### src/rtl/fetch_aligner_pkg.sv
// Definitions shared by the fetch realignment stage and the instruction decoder.
package fetch_aligner_pkg;

   localparam int         HW_W          = 16;
   localparam int         QUEUE_DEPTH   = 4;
   localparam logic [1:0] OPC_QUAD_FULL = 2'b11;

   typedef logic [HW_W-1:0] halfword_t;

   // Anything outside the full-width quadrant is a 16-bit instruction.
   function automatic logic is_compressed(input halfword_t hw);
      return hw[1:0] != OPC_QUAD_FULL;
   endfunction

endpackage

### src/rtl/fetch_hw_queue.sv
// Four-entry halfword shift queue: pops from the head and appends after the
// surviving entries in the same cycle. Entries at or beyond count are stale.
module fetch_hw_queue
   import fetch_aligner_pkg::*;
(
   input  logic        clock,
   input  logic        reset,
   input  logic        clear,
   input  logic [1:0]  push_n,
   input  logic [31:0] push_data,
   input  logic [1:0]  pop_n,
   output logic [15:0] q0,
   output logic [15:0] q1,
   output logic [2:0]  count
);

   halfword_t  q       [QUEUE_DEPTH];
   halfword_t  shifted [QUEUE_DEPTH];
   halfword_t  q_next  [QUEUE_DEPTH];
   logic [2:0] base;

   always_comb begin
      case (pop_n)
         2'd1:    shifted = '{q[1], q[2], q[3], q[3]};
         2'd2:    shifted = '{q[2], q[3], q[3], q[3]};
         default: shifted = q;
      endcase
   end

   assign base = count - {1'b0, pop_n};

   // The lower pushed halfword lands right after the surviving entries.
   always_comb begin
      q_next = shifted;
      for (int i = 0; i < QUEUE_DEPTH; i++) begin
         if (push_n != 2'd0 && 3'(i) == base) begin
            q_next[i] = push_data[15:0];
         end
         if (push_n == 2'd2 && 3'(i) == base + 3'd1) begin
            q_next[i] = push_data[31:16];
         end
      end
   end

   always_ff @(posedge clock) begin
      if (reset || clear) begin
         count <= 3'd0;
      end else begin
         count <= count + {1'b0, push_n} - {1'b0, pop_n};
      end
   end

   always_ff @(posedge clock) begin
      q <= q_next;
   end

   assign q0 = q[0];
   assign q1 = q[1];

endmodule

### src/rtl/fetch_aligner.sv
// Realigns word-aligned fetch data into whole instructions for the decoder,
// owning the fetch address and the halfword-granular instruction PC.
module fetch_aligner
   import fetch_aligner_pkg::*;
#(
   parameter logic [31:0] RESET_PC = 32'h0000_0000
)
(
   input  logic        i_clk,
   input  logic        i_rst,
   output logic        o_fetch_req,
   output logic [31:0] o_fetch_addr,
   input  logic        i_fetch_valid,
   input  logic [31:0] i_fetch_data,
   input  logic        i_flush,
   input  logic [31:0] i_flush_pc,
   output logic [31:0] o_insn,
   output logic [31:0] o_insn_pc,
   output logic        o_insn_compressed,
   output logic        o_insn_valid,
   input  logic        i_insn_ready
);

   localparam logic [31:0] RESET_PC_HW = {RESET_PC[31:1], 1'b0};
   localparam logic [31:0] RESET_FADDR = {RESET_PC[31:2], 2'b00};

   logic [31:0] pc;
   logic [31:0] faddr;
   logic        skip_low;

   logic [15:0] q0;
   logic [15:0] q1;
   logic [2:0]  count;

   logic        head_compressed;
   logic        fetch_fire;
   logic        consume;
   logic [1:0]  push_n;
   logic [1:0]  pop_n;
   logic [31:0] push_data;
   logic        unused_flush_bit;

   assign unused_flush_bit = i_flush_pc[0];

   assign head_compressed = is_compressed(q0);

   assign o_insn_valid = !i_rst && !i_flush &&
                         (count >= 3'd2 || (count == 3'd1 && head_compressed));
   assign o_fetch_req  = !i_rst && !i_flush && count <= 3'd2;

   assign o_insn            = head_compressed ? {16'h0000, q0} : {q1, q0};
   assign o_insn_compressed = head_compressed;
   assign o_insn_pc         = i_rst ? RESET_PC_HW : pc;
   assign o_fetch_addr      = i_rst ? RESET_FADDR : faddr;

   assign fetch_fire = o_fetch_req && i_fetch_valid;
   assign consume    = o_insn_valid && i_insn_ready;

   // After a redirect to an odd halfword only the upper half of the word is kept.
   assign push_n    = !fetch_fire ? 2'd0 : (skip_low ? 2'd1 : 2'd2);
   assign push_data = skip_low ? {16'h0000, i_fetch_data[31:16]} : i_fetch_data;
   assign pop_n     = !consume ? 2'd0 : (head_compressed ? 2'd1 : 2'd2);

   fetch_hw_queue u_queue (
      .clock     (i_clk),
      .reset     (i_rst),
      .clear     (i_flush),
      .push_n    (push_n),
      .push_data (push_data),
      .pop_n     (pop_n),
      .q0        (q0),
      .q1        (q1),
      .count     (count)
   );

   always_ff @(posedge i_clk) begin
      if (i_rst) begin
         pc       <= RESET_PC_HW;
         faddr    <= RESET_FADDR;
         skip_low <= RESET_PC[1];
      end else if (i_flush) begin
         pc       <= {i_flush_pc[31:1], 1'b0};
         faddr    <= {i_flush_pc[31:2], 2'b00};
         skip_low <= i_flush_pc[1];
      end else begin
         if (fetch_fire) begin
            faddr    <= faddr + 32'd4;
            skip_low <= 1'b0;
         end
         if (consume) begin
            pc <= pc + (head_compressed ? 32'd2 : 32'd4);
         end
      end
   end

endmodule

### config.mk
export PLATFORM = ihp-sg13g2
export DESIGN_NAME = fetch_aligner
export DESIGN_NICKNAME = d
export VERILOG_FILES = /design/src/rtl/fetch_aligner_pkg.sv /design/src/rtl/fetch_hw_queue.sv /design/src/rtl/fetch_aligner.sv
export SDC_FILE = /design/constraint.sdc
export NUM_CORES = 1
export LEC_CHECK = 0
export BUFFER_PORTS_ARGS = -buffer_cell sg13g2_buf_2
export CAP_MARGIN = 30
export CORE_MARGIN = 20
export CORE_UTILIZATION = 34
export DETAILED_ROUTE_END_ITERATION = 10
export GPL_TIMING_DRIVEN = 0
export SYNTH_ARGS = -nofsm -noshare
export SYNTH_HDL_FRONTEND = slang
export SYNTH_SLANG_ARGS = --single-unit
### constraint.sdc
create_clock -name i_clk -period 1.9 [get_ports i_clk]
set_input_delay 0.19 -clock i_clk [delete_from_list [all_inputs] [get_ports i_clk]]
set_output_delay 0.19 -clock i_clk [all_outputs]
set_load 0.1 [all_outputs]
==> flow_metrics.py, run 1 <==
metrics = {
    "outcome": {
        "outcome": "finished, violations left",
        "violations": "max-fanout violations",
    },
    "timing": {
        "timing.final.setup_violations": 0,
        "timing_worst_slew_pin_value_ps": 407,
        "fmax_ghz": 0.544,
        "max_slew_margin_pct": 83.8,
        "hold_slack_ps": 18.6,
        "drv_fanout": 1,
        "fin_crit_sh_pct": 96.8,
        "timing.final.hold_violations": 0,
        "drv_slew": 0,
        "finalWorstPathRequiredPeriod_ps": 1840,
        "grt_setup_unrepaired": "yes",
        "clock-skew-final_ps": 7.30,
    },
    "synth": {
        "yosys.cell_types.count": 37,
        "yosysWarnings": 1,
        "synth-main-ff-cell": "sg13g2_dfrbpq_1",
        "synth-xor-area-share_pct": 1.88,
        "post_synth.cell_area_avg_sq_um": 14.3,
        "synth.ff_latch_count": 129,
        "main_combinational_cell_family_by_area_after_synthesis": "simple AND/OR/NAND/NOR gates",
        "netlist_top_cells_area": "sg13g2_dfrbpq_1 (41%), sg13g2_mux2_1 (8.7%), sg13g2_nand2_1 (7.7%)",
        "area_fraction_of_the_dominant_cell_type_after_synthesis_pct": 41.0,
        "synth_mux_area_share_pct": 8.71,
        "synthMostInstantiatedCell": "sg13g2_nand2_1",
        "yosys.area_share.simple_pct": 24.5,
        "synth_top_cell_by_area": "sg13g2_dfrbpq_1",
        "synth_compound_gate_area_share_pct": 16.6,
        "synth_cell_area_sq_mm": 0.0154,
        "synth_seq_area_share_pct": 41.0,
        "ranking_of_synthesized_cells_by_instance_count": "sg13g2_nand2_1 (164), sg13g2_dfrbpq_1 (129), sg13g2_a21oi_1 (100)",
        "post_synth_inst_count": 1079,
    },
    "power": {
        "intPower_uw": 6940,
        "clock_power_share_pct": 38.8,
        "power.switching_uw": 2220,
        "switching_share_pct": 24.2,
        "total_leakage_power_uw": 1.61,
        "power_frac_seq_pct": 45.0,
        "power.density_cell_area_mw_per_mm2": 452,
        "ir_worst_vdd_mv": 10.3,
        "combinational_power_share_pct": 16.2,
    },
    "hold_path": {
        "min-delay-path-class": "input pin to flip-flop",
    },
    "clock_tree": {
        "tritoncts_num_sinks": 129,
        "insertion_delay_ps": 370,
        "clock_tree.buffer_depth": 3,
        "path_clk_slew_ps": 30,
        "htreeDepth": 5,
        "cts_root_cell": "sg13g2_buf_8",
        "cts_inserted_buffers": 49,
        "tritoncts_clock_tree": "built",
    },
    "place": {
        "buffer_ports.inserted": 160,
        "dpl_cell_area_sq_mm": 0.0183,
        "hpwl_microns": 38400,
        "place_congestion": 0.563,
    },
    "layout": {
        "antennaDiodeCount": 0,
        "syn2layout_area_growth_pct": 31.6,
        "post-route-cell-area_sq_mm": 0.0203,
        "layout.filler_cells": 2707,
        "final_layout_size_suffix_gt1_share_pct": 18.8,
        "final_nets": 1572,
    },
    "critical_path": {
        "required_ps": 2140,
        "critPathTopFamily": "buffers and inverters",
        "cp_data_arrival_time_ps": 2080,
        "critical_path.most_common_cell": "sg13g2_buf_2",
        "crit_path_start_kind": "flip-flop",
        "cp_slowest_cell": "sg13g2_nor4_2",
        "crit_chain": "buf_8 > nand4_1 > buf_2 > nor4_2 > buf_2 > buf_2 > nand4_1 > buf_4 > buf_1 > nor4_2 > xnor2_1 > a21oi_1",
        "crit_fanout": 8,
        "slowest_delay_ps": 190,
        "sum_of_buffers_and_inverters_on_the_critical_path": 6,
        "element_type_at_the_critical_path_end": "flip-flop",
        "setup.worst_path.class": "flip-flop to flip-flop",
    },
    "floorplan": {
        "chipHeight_microns": 253,
        "design.core.area_sq_mm": 0.0442,
        "fp.dieW_microns": 253,
        "die-area_sq_mm": 0.0640,
        "design.portCount": 168,
        "num_rows": 55,
        "taps": 0,
        "initial_utilization_pct": 34.9,
    },
    "flow_run": {
        "max-cap-violations": 0,
    },
    "global_routing": {
        "first_pass_grt_wire_length_microns": 70700,
        "number_of_global_route_vias_before_repair": 9073,
        "grt-ovfl-total": 0,
        "number_of_antenna_violations_at_the_first_check_in_global_routing": 0,
        "grt_max_degree": 17,
        "global_route_usage_sum_pct": 9.83,
    },
    "route": {
        "post_drt_via_cell_ratio": 6.02,
        "dr.pass1.iters": 4,
        "initial_detailed_routing_violation_count": 704,
        "wl_per_cell_microns": 31.9,
        "detailroute.via_count": 9046,
        "drcViolationCount": 0,
        "postRouteAntennaNets": 0,
        "postRouteWirelength_microns": 47900,
    },
}
## kinds of logic (layout without fill, tap and decap cells)
group,count (synthesis),after routing
buffers and inverters,153,446
muxes,74,74
and+or+nand+nor,443,443
xor gates and xnor gates,20,20
other,2,132
DFF,129,129
AOI/OAI and AO/OA,258,258
## worst reg2reg max path, stage delays in order (launching register included)
cell             delay (ps)
sg13g2_dfrbpq_1         180
sg13g2_buf_8             80
sg13g2_nand4_1          100
sg13g2_buf_2            120
sg13g2_nor4_2           130
sg13g2_buf_2            130
sg13g2_buf_2            130
sg13g2_nand4_1          160
sg13g2_buf_4            130
sg13g2_buf_1            180
sg13g2_nor4_2           190
sg13g2_xnor2_1          130
sg13g2_a21oi_1           70
## power by group through the flow
| stage | sequential, uW | clock (uW) | combinational [uW] |
|---|---|---|---|
| after floorplan | 4100 | 0 | 1040 |
| after global placement | 4140 | 0 | 1370 |
| after detailed placement | 4140 | 0 | 1410 |
| after CTS | 4120 | 3570 | 1470 |
| after global routing | 4140 | 3710 | 1580 |
| final | 4120 | 3560 | 1480 |
## cell type report
cell class	instances	area (sq um)	share of cell area (%)
multi-input combinational	795	8000	39.4
inverter	35	191	0.940
clock inverter	1	5.44	0.0268
buffer	115	914	4.51
clock buffer	49	1500	7.42
sequential	129	6320	31.2
timing repair buffer	246	2390	11.8
tie	132	958	4.72
## through the flow
step                      util [%]  setup TNS [ps]  setup WS (ps)  total power (uW)  cells
after floorplan                  -               0            140              5130   1209
after global placement        40.3           -1020          -84.7              5500   1369
after detailed placement      41.4          -18340           -484              5560   1438
after CTS                     45.5               0           9.05              9160   1495
after global routing          45.9           -43.5          -25.2              9430   1502
final                         45.9               0           60.3              9160   1502
## routing by layer
layer	global-route usage, %	vias to the layer above	routed length [microns]
Metal1	-	4503	-
Metal2	23.3	4148	22600
Metal3	16.3	395	22300
Metal4	0.514	0	3020
Metal5	0	-	0
## state kept, by name, summed over array words and instances (netlist names)
name	cells
skip_low	1
u_queue.q1	16
u_queue.q0	16
pc	31
faddr	30
u_queue.q	32
u_queue.count	3
## cells in the final DEF (no fill, tap or decap), types with 12 or more instances in the layout
master,count
sg13g2_nor2_1,73
sg13g2_a21o_1,12
sg13g2_buf_1,139
sg13g2_nor3_1,27
sg13g2_a221oi_1,15
sg13g2_inv_1,36
sg13g2_and2_1,30
sg13g2_buf_16,16
sg13g2_buf_2,191
sg13g2_nand3_1,17
sg13g2_buf_4,15
sg13g2_nand2_1,163
sg13g2_tiehi,129
sg13g2_nand4_1,18
sg13g2_o21ai_1,82
sg13g2_nor2b_1,57
sg13g2_mux2_1,74
sg13g2_dfrbpq_1,128
sg13g2_a21oi_1,99
sg13g2_buf_8,44
sg13g2_a22oi_1,48
## path summary, 6_finish.rpt
kind,from,endpoint,slack [ps],depth (start not counted)
hold / removal,i_flush_pc[4],pc[4]$_SDFFE_PP0P_,20,3
hold reg to reg,u_queue.q[6]$_DFFE_PP_,u_queue.q[6]$_DFFE_PP_,300,2
setup / recovery,pc[3]$_SDFFE_PP0P_,pc[30]$_SDFFE_PP0P_,60,12
setup reg to reg,pc[3]$_SDFFE_PP0P_,pc[30]$_SDFFE_PP0P_,60,12
## timing repair
| item | 4_1_cts | 5_1_grt |
|---|---|---|
| setup endpoints to repair | 75 | 88 |
| setup buffers | 6 | 6 |
| pin swaps | 3 | 4 |
| hold buffers | 3 | 2 |
| resized for setup | 50 | 25 |
| endpoints found under the hold margin | 4 | 2 |
No activity file was read; power rests on OpenSTA's default activity.
==> inputs of run 2 (changes only) <==
clock period = 1.79 ns   (was 1.9 ns; I/O delays follow)
==> flow_metrics.py, run 2 (same netlist as run 1, synthesis figures left out) <==
metrics = {
    "outcome": {
        "outcome": "finished, violations left",
        "violations": "max-fanout violations",
    },
    "layout": {
        "antennaDiodeCount": 0,
        "final_nets": 1592,
        "largest_register": "u_queue.q",
        "top_regs": "u_queue.q (32), pc (31), faddr (30)",
        "final_layout_size_suffix_gt1_share_pct": 20.0,
        "postLayoutCoreUtil_pct": 46.7,
        "mostFrequentLayoutCells": "sg13g2_buf_2 (197), sg13g2_nand2_1 (163), sg13g2_buf_1 (132), sg13g2_tiehi (129), sg13g2_dfrbpq_1 (127)",
        "syn2layout_area_growth_pct": 34.0,
        "largest_register_ffs": 32,
        "layout.cells.most_common": "sg13g2_buf_2",
    },
    "route": {
        "wl_metal3_microns": 22200,
        "detailroute.via_count": 9115,
        "wl_metal2_microns": 22800,
        "postRouteWirelength_microns": 48200,
        "dr.pass1.iters": 4,
        "postRouteAntennaNets": 0,
        "post_drt_via_cell_ratio": 5.99,
        "drcViolationCount": 0,
        "metal4RoutedLength_microns": 3080,
        "initial_detailed_routing_violation_count": 663,
        "wl_per_cell_microns": 31.6,
    },
    "critical_path": {
        "regToRegSetupSlack_ps": 50,
        "critical_path.reg2reg.endpoint": "pc[30]$_SDFFE_PP0P_",
        "crit_path_start_kind": "flip-flop",
        "cp_data_arrival_time_ps": 1980,
        "required_ps": 2030,
        "r2r_cells": 10,
        "crit_fanout": 8,
        "reg2reg_launch_point": "pc[3]$_SDFFE_PP0P_",
        "cp_slowest_cell": "sg13g2_nor4_2",
        "slowest_delay_ps": 270,
        "setup.worst_path.end": "pc[30]$_SDFFE_PP0P_",
        "element_type_at_the_critical_path_end": "flip-flop",
        "critical_path.startpoint": "pc[3]$_SDFFE_PP0P_",
        "setup.worst_path.class": "flip-flop to flip-flop",
        "crit_chain": "buf_8 > nand4_1 > nor4_2 > buf_2 > nand4_1 > buf_4 > buf_2 > nor4_2 > xnor2_1 > a21oi_1",
    },
    "place": {
        "hpwl_microns": 38400,
        "buffer_ports.inserted": 160,
        "place_congestion": 0.563,
        "dpl_worst_slack_ps": -583,
    },
    "timing": {
        "setup_slack_ps": 51.2,
        "hold_slack_ps": 26.0,
        "setup-tns-final_ps": 0,
        "fin_crit_sh_pct": 97.1,
        "timing_worst_slew_pin_value_ps": 424,
        "drv_slew": 0,
        "drv_fanout": 1,
        "grt_setup_unrepaired": "yes",
        "fmax_ghz": 0.575,
        "timing.final.setup_violations": 0,
        "max_slew_margin_pct": 83.1,
        "finalWorstPathRequiredPeriod_ps": 1740,
        "clock-skew-final_ps": 7.67,
        "timing.final.hold_violations": 0,
    },
    "hold_path": {
        "min-delay-path-class": "input pin to flip-flop",
    },
    "power": {
        "total_leakage_power_uw": 1.59,
        "ir_worst_vdd_mv": 8.73,
        "power.density_cell_area_mw_per_mm2": 472,
        "design_power_total_uw": 9750,
    },
    "global_routing": {
        "grt-ovfl-total": 0,
        "grt_max_degree": 17,
        "number_of_global_route_vias_before_repair": 9156,
        "number_of_antenna_violations_at_the_first_check_in_global_routing": 0,
        "global_route_usage_sum_pct": 9.87,
        "first_pass_grt_wire_length_microns": 71100,
    },
    "clock_tree": {
        "insertion_delay_ps": 370,
        "path_clk_slew_ps": 30,
        "cts_root_cell": "sg13g2_buf_8",
        "htreeDepth": 5,
        "tritoncts_num_sinks": 129,
        "tritoncts_clock_tree": "built",
        "clock_tree.buffer_depth": 3,
        "cts_inserted_buffers": 49,
    },
    "floorplan": {
        "num_rows": 55,
        "chipHeight_microns": 253,
        "fp.dieW_microns": 253,
        "design.core.area_sq_mm": 0.0442,
        "die-area_sq_mm": 0.0640,
        "design.portCount": 168,
        "initial_utilization_pct": 34.9,
        "taps": 0,
    },
    "flow_run": {
        "max-cap-violations": 0,
    },
}
[run 2: changes by cell type in the layout (fill, tap and decap cells not counted), sizes merged]
cell	delta
dlygate4sd3	+14
buf	+6
[run 2: metal layers]
layer | GRT usage, % | up-vias | share of wire, %
Metal1 | - | 4544 | -
Metal2 | 23.4 | 4179 | 47
Metal3 | 16.3 | 383 | 46
Metal4 | 0.507 | 9 | 6.4
Metal5 | 0 | - | 0.22
[run 2: stage by stage]
stage | area [sq um] | std cells
global placement | 17800 | 1369
detailed placement | 18300 | 1438
finish | 20700 | 1522
global route | 20700 | 1522
CTS | 20500 | 1515
floorplan | 16400 | 1209
[run 2: critical path: cells and delay by family (launching register included)]
kind / cells / cell delay, ps
and+or+nand+nor: 4 / 760
buffers and inverters: 4 / 470
DFF: 1 / 180
xor gates and xnor gates: 1 / 130
AOI/OAI and AO/OA: 1 / 70
[run 2: cell type report]
class / count / area [sq um]
Multi-Input combinational cell: 795 / 8020
Buffer: 113 / 938
Clock buffer: 49 / 1500
Fill cell: 2684 / 23500
Timing Repair Buffer: 268 / 2720
Clock inverter: 1 / 5.44
Inverter: 35 / 191
Sequential cell: 129 / 6320
Tie cell: 132 / 958
[run 2: worst min-delay path by stage]
stage	end	start	slack, ps	cells after the start
3_5_place_dp	u_queue.q[15]$_DFFE_PP_	u_queue.q[15]$_DFFE_PP_	290	2
3_3_place_gp	u_queue.q[5]$_DFFE_PP_	u_queue.q[5]$_DFFE_PP_	290	2
5_1_grt	faddr[8]$_SDFFE_PP0P_	i_flush_pc[8]	4	3
2_1_floorplan	u_queue.q[10]$_DFFE_PP_	u_queue.q[10]$_DFFE_PP_	270	2
4_1_cts	faddr[18]$_SDFFE_PP0P_	i_flush_pc[18]	0.1	3
6_report	faddr[10]$_SDFFE_PP0P_	i_flush_pc[10]	30	3
[run 2: power breakdown]
part           internal, uW  switching (uW)
clock                  2650            1130
combinational           509            1100
sequential             4240             134
[run 2: what timing repair did]
action	in CTS	in global routing
cloned	0	0
hold endpoints to repair	23	1
resized for setup	69	35
endpoints found under the setup margin	97	96
pin swaps	6	5
setup buffers	11	9
hold buffers	18	1
